--- src/rtl/adsr_pkg.sv ---
// Shared encodings and saturating helpers for the ADSR envelope stage.
// Latency: n/a (declarations only).
// Backpressure: n/a.
package adsr_pkg;

    localparam int ENV_W = 10;

    localparam logic [ENV_W-1:0] ENV_MAX = 10'd1023;
    localparam logic [ENV_W-1:0] MID     = 10'd512;

    localparam logic [2:0] ST_IDLE    = 3'd0;
    localparam logic [2:0] ST_ATTACK  = 3'd1;
    localparam logic [2:0] ST_DECAY   = 3'd2;
    localparam logic [2:0] ST_SUSTAIN = 3'd3;
    localparam logic [2:0] ST_RELEASE = 3'd4;

    // Add a rate to the envelope, pinning at full scale instead of wrapping.
    function automatic logic [ENV_W-1:0] sat_add(input logic [ENV_W-1:0] a,
                                                 input logic [7:0]       b);
        logic [ENV_W:0] sum;
        sum = {1'b0, a} + {3'b000, b};
        return sum[ENV_W] ? ENV_MAX : sum[ENV_W-1:0];
    endfunction

    // Subtract a rate from the envelope, never going below floor_v.
    // The extra top bit is the borrow: set means the difference went negative.
    function automatic logic [ENV_W-1:0] sat_sub(input logic [ENV_W-1:0] a,
                                                 input logic [7:0]       b,
                                                 input logic [ENV_W-1:0] floor_v);
        logic [ENV_W:0] diff;
        diff = {1'b0, a} - {3'b000, b};
        if (diff[ENV_W] || (diff[ENV_W-1:0] < floor_v))
            return floor_v;
        return diff[ENV_W-1:0];
    endfunction

endpackage

--- src/rtl/tick_divider.sv ---
// Free-running divider producing a one-cycle envelope tick every TICK_DIV clocks.
// Latency: tick is combinational from the counter, high in the cycle where count == TICK_DIV-1.
// Backpressure: none; the counter never stalls and is only cleared by reset.
module tick_divider #(
    parameter int TICK_DIV = 50000
) (
    input  logic clk_50MHz,
    input  logic reset_n,
    output logic tick
);

    localparam int CW = $clog2(TICK_DIV);

    logic [CW-1:0] cnt;

    assign tick = (cnt == CW'(TICK_DIV - 1));

    // Count 0..TICK_DIV-1 and wrap on the tick cycle.
    always_ff @(posedge clk_50MHz or negedge reset_n) begin
        if (!reset_n)
            cnt <= '0;
        else if (tick)
            cnt <= '0;
        else
            cnt <= cnt + CW'(1);
    end

endmodule

--- src/rtl/adsr_envelope.sv ---
// ADSR amplitude envelope keyed by gate, applied to an offset-binary sample stream.
// Latency: wave_out is registered, one clock after wave_in/env; env steps on divided ticks.
// Backpressure: none; a new sample is accepted and produced every clock.
module adsr_envelope
    import adsr_pkg::*;
#(
    parameter int TICK_DIV = 50000
) (
    input  logic             clk_50MHz,
    input  logic             reset_n,
    input  logic             gate,
    input  logic [ENV_W-1:0] wave_in,
    input  logic [7:0]       attack_rate,
    input  logic [7:0]       decay_rate,
    input  logic [ENV_W-1:0] sustain_level,
    input  logic [7:0]       release_rate,
    output logic [ENV_W-1:0] wave_out,
    output logic [ENV_W-1:0] env,
    output logic             busy
);

    logic                    tick;
    logic [2:0]              state;
    logic [2:0]              state_nxt;
    logic [ENV_W-1:0]        env_nxt;
    logic signed [ENV_W:0]   s;
    logic signed [2*ENV_W:0] p;
    logic [ENV_W-1:0]        wave_nxt;

    tick_divider #(
        .TICK_DIV (TICK_DIV)
    ) u_tick (
        .clk_50MHz (clk_50MHz),
        .reset_n   (reset_n),
        .tick      (tick)
    );

    // State register.
    always_ff @(posedge clk_50MHz or negedge reset_n) begin
        if (!reset_n)
            state <= ST_IDLE;
        else
            state <= state_nxt;
    end

    // Next-state: a gate change always wins; completion moves on from the registered env.
    always_comb begin
        state_nxt = state;
        case (state)
            ST_IDLE:    if (gate) state_nxt = ST_ATTACK;
            ST_ATTACK:  if (!gate)                     state_nxt = ST_RELEASE;
                        else if (env == ENV_MAX)       state_nxt = ST_DECAY;
            ST_DECAY:   if (!gate)                     state_nxt = ST_RELEASE;
                        else if (env == sustain_level) state_nxt = ST_SUSTAIN;
            ST_SUSTAIN: if (!gate)                     state_nxt = ST_RELEASE;
            ST_RELEASE: if (gate)                      state_nxt = ST_ATTACK;
                        else if (env == '0)            state_nxt = ST_IDLE;
            default:    state_nxt = ST_IDLE;
        endcase
    end

    // Outputs decoded from the state register.
    always_comb begin
        busy = (state != ST_IDLE);
    end

    // Envelope step. Steps are suppressed on cycles where the gate is about to
    // change the state, so the level carries over unchanged into RELEASE/ATTACK.
    // A zero rate means "go straight to the target".
    always_comb begin
        env_nxt = env;
        case (state)
            ST_IDLE:    env_nxt = '0;
            ST_ATTACK:  if (gate && tick)
                            env_nxt = (attack_rate == '0) ? ENV_MAX
                                                          : sat_add(env, attack_rate);
            ST_DECAY:   if (gate && tick)
                            env_nxt = (decay_rate == '0) ? sustain_level
                                                         : sat_sub(env, decay_rate, sustain_level);
            ST_SUSTAIN: if (gate)
                            env_nxt = sustain_level;
            ST_RELEASE: if (!gate && tick)
                            env_nxt = (release_rate == '0) ? '0
                                                           : sat_sub(env, release_rate, '0);
            default:    env_nxt = '0;
        endcase
    end

    // Envelope register.
    always_ff @(posedge clk_50MHz or negedge reset_n) begin
        if (!reset_n)
            env <= '0;
        else
            env <= env_nxt;
    end

    // Scale the signed sample by env/1024 with a floor shift, then re-centre.
    // The shifted product lies in -512..510, so the 10-bit re-centred sum
    // lands in 0..1022 and the modulo-1024 add never wraps.
    always_comb begin
        s        = $signed({1'b0, wave_in}) - 11'sd512;
        p        = (2*ENV_W+1)'(s) * (2*ENV_W+1)'($signed({1'b0, env}));
        wave_nxt = MID + ENV_W'(p >>> ENV_W);
    end

    // Output sample register.
    always_ff @(posedge clk_50MHz or negedge reset_n) begin
        if (!reset_n)
            wave_out <= MID;
        else
            wave_out <= wave_nxt;
    end

endmodule

--- config.mk ---
export PLATFORM = ihp-sg13g2
export DESIGN_NAME = adsr_envelope
export DESIGN_NICKNAME = d
export VERILOG_FILES = /design/src/rtl/adsr_pkg.sv /design/src/rtl/tick_divider.sv /design/src/rtl/adsr_envelope.sv
export SDC_FILE = /design/constraint.sdc
export NUM_CORES = 1
export LEC_CHECK = 0
export ABC_AREA = 0
export BUFFER_PORTS_ARGS = -buffer_cell sg13g2_buf_1
export CORE_AREA = 25 25 208 211
export CTS_BUF_LIST = sg13g2_buf_4 sg13g2_buf_8
export DETAILED_ROUTE_END_ITERATION = 6
export DIE_AREA = 0 0 233 236
export SYNTH_ARGS = -nofsm -noshare
export SYNTH_HDL_FRONTEND = slang
export SYNTH_SLANG_ARGS = --single-unit
--- constraint.sdc ---
create_clock -name clk_50MHz -period 3.4 [get_ports clk_50MHz]
set_input_delay 0.34 -clock clk_50MHz [delete_from_list [all_inputs] [get_ports clk_50MHz]]
set_output_delay 0.34 -clock clk_50MHz [all_outputs]
set_load 0.03 [all_outputs]
Word-level counts from Yosys, hierarchy flattened
Index checks and enable logic that the tools add are counted.

storage, ports and cells
  flip-flop bits (word level) = 39
  input port bits = 47
  output and inout bits = 21
  logic and storage cells = 69

operators by class
  $add $sub $neg = 6
  multiply operators = 1
  $lt $le $gt $ge = 1
  equality and inequality tests = 16
  muxes and demuxes = 29
  reduce and logical (&&, ||, !) cells = 12

operators with widths
  operator                number
  $mux 10                 12
  $pmux 10 s4             1
  $logic_not 8->1         3
  $mux 3                  8
  $sub 10x8->11           2
  $mul 11x11->20          1
  $add 16x1->16 const B   1
  $eq 16x16->1 const B    1
  $mux 16                 1
  $pmux 3 s5              1
  $ne 2x2->1 const B      6
  $add 10x8->11           1
  $sub 10x10->11 const B  1
  $add 10x10->10 const A  1
  $eq 10x10->1            1
  $eq 10x10->1 const B    1
  $logic_not 10->1        1
  $lt 10x10->1            1
  $ne 3x3->1 const B      3
  $eq 3x2->1 const B      2
  $mux 1                  6
  $reduce_and 5->1        1
  $reduce_and 4->1        1
  $eq 3x1->1 const B      1
  other kinds (6)         7

Logic depth before layout (Yosys ltp)
Gate-level depths: netlist of run 1.

  depth after elaboration = 10
  depth in mapped cells = 25
  mapped depth without buffers = 19

Hierarchy
A second synthesis of run 1 with hierarchy kept.

second synthesis, totals
  cells, all modules = 1278
  area, all modules = 14432.5 um^2

by module, submodules not included
  module         instances  cells each  area each (um^2)  seq. area each (um^2)
  adsr_envelope  1          1210        13086.2           1126.7
  tick_divider   1          68          1346.3            783.8

Worst setup path after synthesis of run 1
Ideal clock, no wire load.

  path type = input-to-reg
  from = input port wave_in[0]
  to = register wave_out[9]
  setup time = 0.123 ns
  arrival = 2.977 ns
  data required time = 3.277 ns
  setup slack = 0.299 ns
  stages on the path = 22
  buffers on the path = 3
  cell sequence = buf_4 > buf_1 > nand2_1 > or4_1 > a21o_1 > nand4_1 > a21oi_1 > xnor2_1 > xnor2_1 > nand3_1 > or2_1 > nor2b_1 > a221oi_1 > a221oi_1 > o21ai_1 > and4_2 > or2_1 > buf_8 > a22oi_1 > nor4_2 > a21oi_2 > xnor2_1

on the way
  word-level cells in the longest chain between the ends = 3

ends and longest elaborated chain
  what                  RTL line              text
  from (decl)           adsr_envelope.sv:12   input logic [ENV_W-1:0] wave_in,
  $sub 10x10->11        adsr_envelope.sv:101  s = $signed({1'b0, wave_in}) - 11'sd512;
  $mul 11x11->20        adsr_envelope.sv:102  p = (2*ENV_W+1)'(s) * (2*ENV_W+1)'($signed({1'b0, env}));
  $add 10x10->10        adsr_envelope.sv:103  wave_nxt = MID + ENV_W'(p >>> ENV_W);
  to (signal assigned)  adsr_envelope.sv:111  wave_out <= wave_nxt;
  to (decl)             adsr_envelope.sv:17   output logic [ENV_W-1:0] wave_out,

Every way passes these cells.
A chain may end at the register's enable or synchronous reset.

Worst setup path after layout of run 1
  from = input port wave_in[1]
  to = register wave_out[8]

on the way
  word-level cells in the longest chain between the ends = 3

ends and longest elaborated chain
  what            RTL line              text
  $sub 10x10->11  adsr_envelope.sv:101
  $mul 11x11->20  adsr_envelope.sv:102
  via p[18]       adsr_envelope.sv:27   logic signed [2*ENV_W:0] p;
  $add 10x10->10  adsr_envelope.sv:103

The timed path passes the listed nets, and every way through them passes these cells.

==> metrics.cfg, run 1 <==
[hold_path]
min_path_type=reg -> reg
min_from=u_tick.cnt[3]

[final_layout]
final_cell_area_um2=16600
n_antenna_cell=0
syn_to_final_growth_pct=12.0
layout-drive-gt1-share=0.0529
post_layout_nonfiller_instances=1532
fin_nets=1580

[die]
dieArea_um2=55000
die_x_um=233
start_util=0.449
die_y_um=236
taps=0
core-area_um2=33100
rows=48
io_pins=68

[global_routing]
grt_overflow=0
metal3_usage=0.127
grtUsagemetal4=0.00112
top_usage_layer=Metal2
antenna_found_initial=0
metal2_usage=0.207
grt_pass1_wl_um=54400
grt_pass1_vias=8999
track_usage=0.0815
grt_max_degree=9

[logic_synthesis]
synthFlopType=dfrbpq_1
ys_top_cells_by_area=xnor2_1 17%, dfrbpq_1 13%, nand2_1 8.6%
syn_avg_cell_area_um2=11.4
post-synth-top-area-fraction=0.171
yosysTopAreaCell=xnor2_1
synth_seq_area_share=0.129
synth.distinct_cells=36
syn_inst=1303
ys_ff_latch=39
synth_nets=1350
ys_warn_count=1
synth_common_cells=175 x nand2_1, 175 x xnor2_1, 124 x nor2_1
netlist_area_um2=14800

[sta]
drv_fanout=0
fin_tns_setup_ns=0
hold_viol=0
finClkSkew_ns=0.00363
fin_ws_ns=0.0879
relSlewSlack=0.860
slew_violations=0
period_minus_slack_ns=3.31
grt_setup_unrepaired=true
max_freq_ghz=0.302
tightest_slew_ns=0.350
fin_crit_sh=0.974
final-setup-viol-count=0

[drt]
wire_per_inst_um=22.1
drt_iter0_drc=631
firstDrtPassIters=5
finalWirelength_um=33900
ant_nets=0
drc=0
viasPerCell=6.07
vias=9295

[clocking]
cts-root-buf=buf_8
clockBufferDepth=2
clkTransAtPathRegs_ns=0.03
cts_buffers=9
clock-sinks=39
tritoncts=built
h-tree-depth=3
clock_latency_ns=0.18

[critical_path]
critPathLaunch=wave_in[1]
regToRegStartpoint=env[5]
criticalPathCategory=in -> reg
end_kind=register
crit_path_max_fanout=7
critical_path_required_ns=3.45
worst_ep_arrival_time_ns=3.37
critPathLaunchType=primary input

[placement]
port_buffers=67
pre_cts_slack_ns=-0.103
dp.cells=1487
hpwl_um=28300
place_congestion=0.499
placed_area_um2=16000

[outcome]
status=complete, no violations

[run]
drv_cap=0

sequential cells by signal, summed over array words and instances, names as in the netlist:
signal and flops:
u_tick.cnt 16, env 10, state 3, wave_out 10
worst max-delay path: stages:
cell,delay (ns)
buf_1,0.08
buf_8,0.09
inv_1,0.05
nor4_2,0.23
xnor2_1,0.15
xnor2_1,0.13
xor2_1,0.21
buf_1,0.12
xnor2_1,0.13
buf_1,0.10
o21ai_1,0.07
a221oi_1,0.18
buf_2,0.13
nor3_2,0.04
and2_1,0.08
a221oi_1,0.16
a221oi_1,0.07
buf_2,0.11
o21ai_1,0.09
and4_2,0.20
a21o_2,0.14
a21oi_2,0.07
nor4_2,0.19
buf_1,0.12
xnor2_1,0.08
through the flow:
step / utilization / hold WS (ns)
4_1_cts: 0.491 / 0.282
3_5_place_dp: 0.484 / 0.277
3_3_place_gp: 0.484 / 0.271
6_report: 0.502 / 0.278
5_1_grt: 0.502 / 0.294
2_1_floorplan: - / 0.259
kinds of logic after synthesis:
group	count (synthesis)	share of synthesized area
simple gates	548	0.314
buf+inv	139	0.0823
mux	13	0.0159
flops	39	0.129
xor+xnor	253	0.247
compound gates	311	0.212
final timing paths:
path,to,slack (ns),depth (start not counted)
worst max-delay path,wave_out[8],0.09,25
worst min-delay path,u_tick.cnt[3],0.28,1
max in group asynchronous,state[2],2.40,3
worst min register to register,u_tick.cnt[3],0.28,1
min in group asynchronous,wave_out[8],0.49,1
worst max register to register,wave_out[8],0.16,23
what timing repair did:
item / 4_1_cts / 5_1_grt
hold buffers: 0 / 0
endpoints found under the hold margin: 0 / 0
setup buffers: 0 / 35
endpoints found under the setup margin: 0 / 13
resized for setup: 0 / 35
final cells by class:
type	count	area, um^2
fill	2124	16500
multi-input combinational	1125	11800
timing repair buffer	307	2440
sequential	39	1920
inverter	51	283
clock buffer	9	212
clock inverter	1	5.44
metal layers:
metal	wire (um)	up-vias
Metal2	17400	4116
Metal4	1790	0
Metal1	-	4904
Metal5	0	-
Metal3	14600	275
placed cells by master, fill, tap and decap left out, drive strengths merged, types with 9 or more instances in the layout:
master / netlist / final
a21o: 29 / 29
a21oi: 105 / 105
a221oi: 26 / 26
a22oi: 34 / 34
and2: 33 / 33
buf: 88 / 316
dfrbpq: 39 / 39
inv: 51 / 52
mux2: 13 / 13
nand2: 178 / 178
nand2b: 26 / 26
nand3: 34 / 34
nand4: 42 / 42
nor2: 124 / 124
nor2b: 22 / 22
nor3: 20 / 20
nor4: 18 / 18
o21ai: 117 / 117
or2: 27 / 27
or3: 9 / 9
xnor2: 175 / 175
xor2: 78 / 78
Power of run 1 is left out: the tool's default activity adds up to more than one toggle a clock period on the data nets, which glitch-free logic cannot reach.
==> run 2: changes to the inputs <==
Settings changed: BUFFER_PORTS_ARGS -buffer_cell sg13g2_buf_1 to default, CORE_AREA 25 25 208 211 to 25 25 249 252, DIE_AREA 0 0 233 236 to 0 0 274 277, DONT_BUFFER_PORTS from default to 1, PLACE_DENSITY from default to 0.49.
==> run 2 against run 1 <==
  * Clock skew is 0.0035 ns higher
  * Critical path depth shrank 3
  * Worst hold slack worse by 0.014 ns
  * Critical endpoint unchanged
  * Highest routed layer is now Metal5
  * Register-to-register slack about the same
  * Count of clock-buffer cells in the layout unchanged
==> metrics.cfg, run 2 (synthesis results as in run 1) <==
[sta]
hold_viol=0
final-setup-viol-count=0
slew_violations=0
tightest_slew_ns=0.444
relSlewSlack=0.823
fin_tns_setup_ns=0
grt_setup_unrepaired=true
period_minus_slack_ns=3.24
drv_fanout=0
max_freq_ghz=0.308
finClkSkew_ns=0.00718
fin_crit_sh=0.954

[drt]
firstDrtPassIters=4
viasPerCell=6.40
vias=8866
finalWirelength_um=37000
drc=0
route.metal4.wl_um=1300
drt_iter0_drc=504
dr_wl_metal3_um=17400
wire_per_inst_um=26.7
ant_nets=0
drt-metal2-wl_um=18300

[hold_path]
min_path_type=in -> async

[die]
io_pins=68
rows=59
die_y_um=277
core-area_um2=49800
die_x_um=274
start_util=0.298
taps=0
dieArea_um2=75900

[global_routing]
grt_overflow=0
grt_max_degree=40
antenna_found_initial=0
track_usage=0.0632
grt_pass1_wl_um=57000
grt_pass1_vias=8642

[final_layout]
layout_commonest_cell=xnor2_1
fin_nets=1434
reg.largest.list=u_tick.cnt x16, env x10, wave_out x10
ff_latch_area_um2=1920
nFillCells=3494
largest_reg_flops=16
n_antenna_cell=0
syn_to_final_growth_pct=4.53
multiInputGateArea_um2=11800
top_register=u_tick.cnt
layout-drive-gt1-share=0.0498
layout_common_cells=175 x xnor2_1, 174 x nand2_1, 133 x buf_1

[critical_path]
critPathLaunch=env[4]
worst_ep_arrival_time_ns=3.30
regToRegStartpoint=env[4]
end_kind=register
critPathLaunchType=register
crit_path_max_fanout=6
criticalPathCategory=reg -> reg
r2r.worst_path.cells=22
critical_path_required_ns=3.45

[clocking]
clock-sinks=39
h-tree-depth=3
ctsHoldBuffers=0
tritoncts=built
cts-root-buf=buf_8
clock_latency_ns=0.18
cts_buffers=9
clockBufferDepth=2
clkTransAtPathRegs_ns=0.04

[placement]
place_congestion=0.506
hpwl_um=29900
port_buffers=0

[run]
drv_cap=0

[outcome]
status=complete, no violations

run 2: worst paths after layout:
check	to	slack, ns
min in group clk_50MHz	state[0]	0.27
max in group asynchronous	env[0]	3.08
max reg2reg	wave_out[8]	0.16
max	wave_out[8]	0.16
min	wave_out[4]	0.26
min reg2reg	u_tick.cnt[12]	0.28
run 2: layer usage:
metal   vias up  share of wire  global-route usage
Metal5        -        0.00014                   0
Metal4        2          0.035            0.000620
Metal3      206           0.47               0.108
Metal2     4054           0.49               0.148
Metal1     4604              -                   -
run 2: worst max-delay path, cell delays in order, from the launching register on:
cell and delay, ns:
dfrbpq_2 0.23, buf_1 0.16, nand2_1 0.09, xnor2_1 0.11, xnor2_1 0.13, xnor2_1 0.17, xnor2_1 0.16, buf_8 0.12
nand4_1 0.18, and4_1 0.14, a221oi_1 0.19, or3_1 0.16, a221oi_1 0.07, o21ai_1 0.08, a221oi_1 0.11, buf_2 0.12
o21ai_1 0.10, and4_2 0.21, a21o_2 0.14, a21oi_2 0.07, nor4_2 0.18, buf_1 0.11, xnor2_1 0.08
run 2: what timing repair did:
item / 4_1_cts / 5_1_grt
setup buffers: 2 / 26
cloned: 0 / 0
pin swaps: 3 / 53
resized for setup: 1 / 39
setup endpoints to repair: 3 / 13
run 2: cell type report:
| type | count | share of cell area |
|---|---|---|
| clock buffer | 9 | 0.0137 |
| clock inverter | 1 | 0.000351 |
| inverter | 51 | 0.0184 |
| multi-input combinational | 1125 | 0.759 |
| sequential | 39 | 0.124 |
| timing repair buffer | 161 | 0.0843 |
run 2: through the flow:
stage / instance area (um^2) / setup slack, ns / hold slack, ns / cells / utilization
2_1_floorplan: 14800 / 0.299 / 0.259 / 1303 / -
3_3_place_gp: 14900 / 0.0192 / 0.269 / 1349 / 0.300
3_5_place_dp: 14900 / -0.0415 / 0.274 / 1349 / 0.300
4_1_cts: 15200 / 0.00424 / 0.246 / 1361 / 0.305
5_1_grt: 15500 / -0.109 / 0.262 / 1386 / 0.312
6_report: 15500 / 0.157 / 0.264 / 1386 / 0.312
Power of run 2 is left out for the same reason.
==> run 3: changes to the inputs <==
Settings changed: REMOVE_ABC_BUFFERS from default to 1, SLEW_MARGIN from default to 30.
==> run 3 against run 2 <==
  * Register-to-register slack worse by 0.06 ns
  * Via count rose by 0.60%
  * Final cell count up 2.3%
  * Design area is 1.8% higher
  * Core utilization up 0.57 points
  * Non-clock buffer count is 32 higher
==> metrics.cfg, run 3 (synthesis results as in run 1) <==
[outcome]
status=complete, no violations

[clocking]
cts-root-buf=buf_8
clkTransAtPathRegs_ns=0.04
clockBufferDepth=2
clock-sinks=39
h-tree-depth=3
cts_buffers=9
tritoncts=built
ctsHoldBuffers=0
clock_latency_ns=0.19

[drt]
vias=8919
wire_per_inst_um=26.4
drt_iter0_drc=402
viasPerCell=6.29
drc=0
finalWirelength_um=37500
ant_nets=0
firstDrtPassIters=4

[critical_path]
crit_path_frequent_cell=buf_1
crit_slowest_cell=dfrbpq_2
slowest_delay_ns=0.25
end_kind=register
r2r.worst_path.cells=31
r2r_end=wave_out[0]
r2r_slack_ns=0.1
criticalPathCategory=reg -> reg
critPathLaunch=env[2]
critical_path_required_ns=3.47
critPathLaunchType=register
regToRegStartpoint=env[2]
crit_path_max_fanout=8
worst_ep_arrival_time_ns=3.37
critPathCapture=wave_out[0]

[sta]
final-setup-viol-count=0
period_minus_slack_ns=3.30
fin_tns_setup_ns=0
slew_violations=0
tightest_slew_ns=0.330
max_freq_ghz=0.303
hold_viol=0
relSlewSlack=0.869
fin_crit_sh=0.971
drv_fanout=0
grt_setup_unrepaired=true
finClkSkew_ns=0.00745
fin_ws_ns=0.0983

[final_layout]
fin_nets=1466
layout_commonest_cell=xnor2_1
reg.largest.list=u_tick.cnt x16, env x10, wave_out x10
top_register=u_tick.cnt
layout-drive-gt1-share=0.0536
layout_common_cells=175 x xnor2_1, 172 x nand2_1, 157 x buf_1
nFillCells=3485
n_antenna_cell=0
post_layout_nonfiller_instances=1418
syn_to_final_growth_pct=6.44
largest_reg_flops=16
final_util=0.317

[global_routing]
antenna_found_initial=0
grt_pass1_wl_um=56800
grt_overflow=0
track_usage=0.0632
grt_max_degree=40
grt_pass1_vias=8459

[die]
io_pins=68
taps=0
rows=59
start_util=0.298
die_x_um=274
die_y_um=277
core-area_um2=49800
dieArea_um2=75900

[placement]
pre_cts_slack_ns=-0.0202
dp.cells=1345
hpwl_um=30100
place_congestion=0.459
port_buffers=0

[hold_path]
min_path_type=in -> async

[run]
drv_cap=0

[run 3: final cells by class]
type                            count  area (um^2)  share of cell area
Multi-Input combinational cell   1125        11800               0.746
Sequential cell                    39         1920               0.122
Timing Repair Buffer              193         1600               0.101
Inverter                           51          281              0.0178
Clock buffer                        9          212              0.0134
Clock inverter                      1         5.44            0.000345
[run 3: worst min path at each step]
stage                     endpoint  slack [ns]  cells after the start
detailed placement   u_tick.cnt[3]        0.27                      1
global route              state[0]        0.25                      2
floorplan            u_tick.cnt[1]        0.26                      1
finish                 wave_out[3]        0.26                      0
CTS                       state[0]        0.25                      2
global placement    u_tick.cnt[12]        0.27                      1
[run 3: what timing repair did]
action | in CTS | in global routing
setup buffers | 1 | 62
setup endpoints to repair | 2 | 13
gates resized for setup | 1 | 41
pin swaps | 1 | 58
endpoints found under the hold margin | 0 | 0
[run 3: worst max-delay path: cells and delay by family, from the launching register on]
kind | cells | cell delay, ns
compound gates | 3 | 0.38
simple gates | 6 | 0.71
flops | 1 | 0.25
buf+inv | 18 | 1.30
xor+xnor | 4 | 0.55
[run 3: per-layer routing]
metal | vias up | GRT usage | wire, um
Metal5 | - | 0 | 0
Metal4 | 0 | 0 | 1200
Metal3 | 178 | 0.103 | 16800
Metal2 | 4070 | 0.155 | 19500
Metal1 | 4671 | - | -
[run 3: through the flow]
step | hold WS [ns] | instance area [um^2]
after floorplan | 0.259 | 13900
after global placement | 0.271 | 14900
after detailed placement | 0.273 | 14900
after CTS | 0.249 | 15100
after global routing | 0.251 | 15800
final | 0.256 | 15800
Power of run 3 is left out for the same reason.
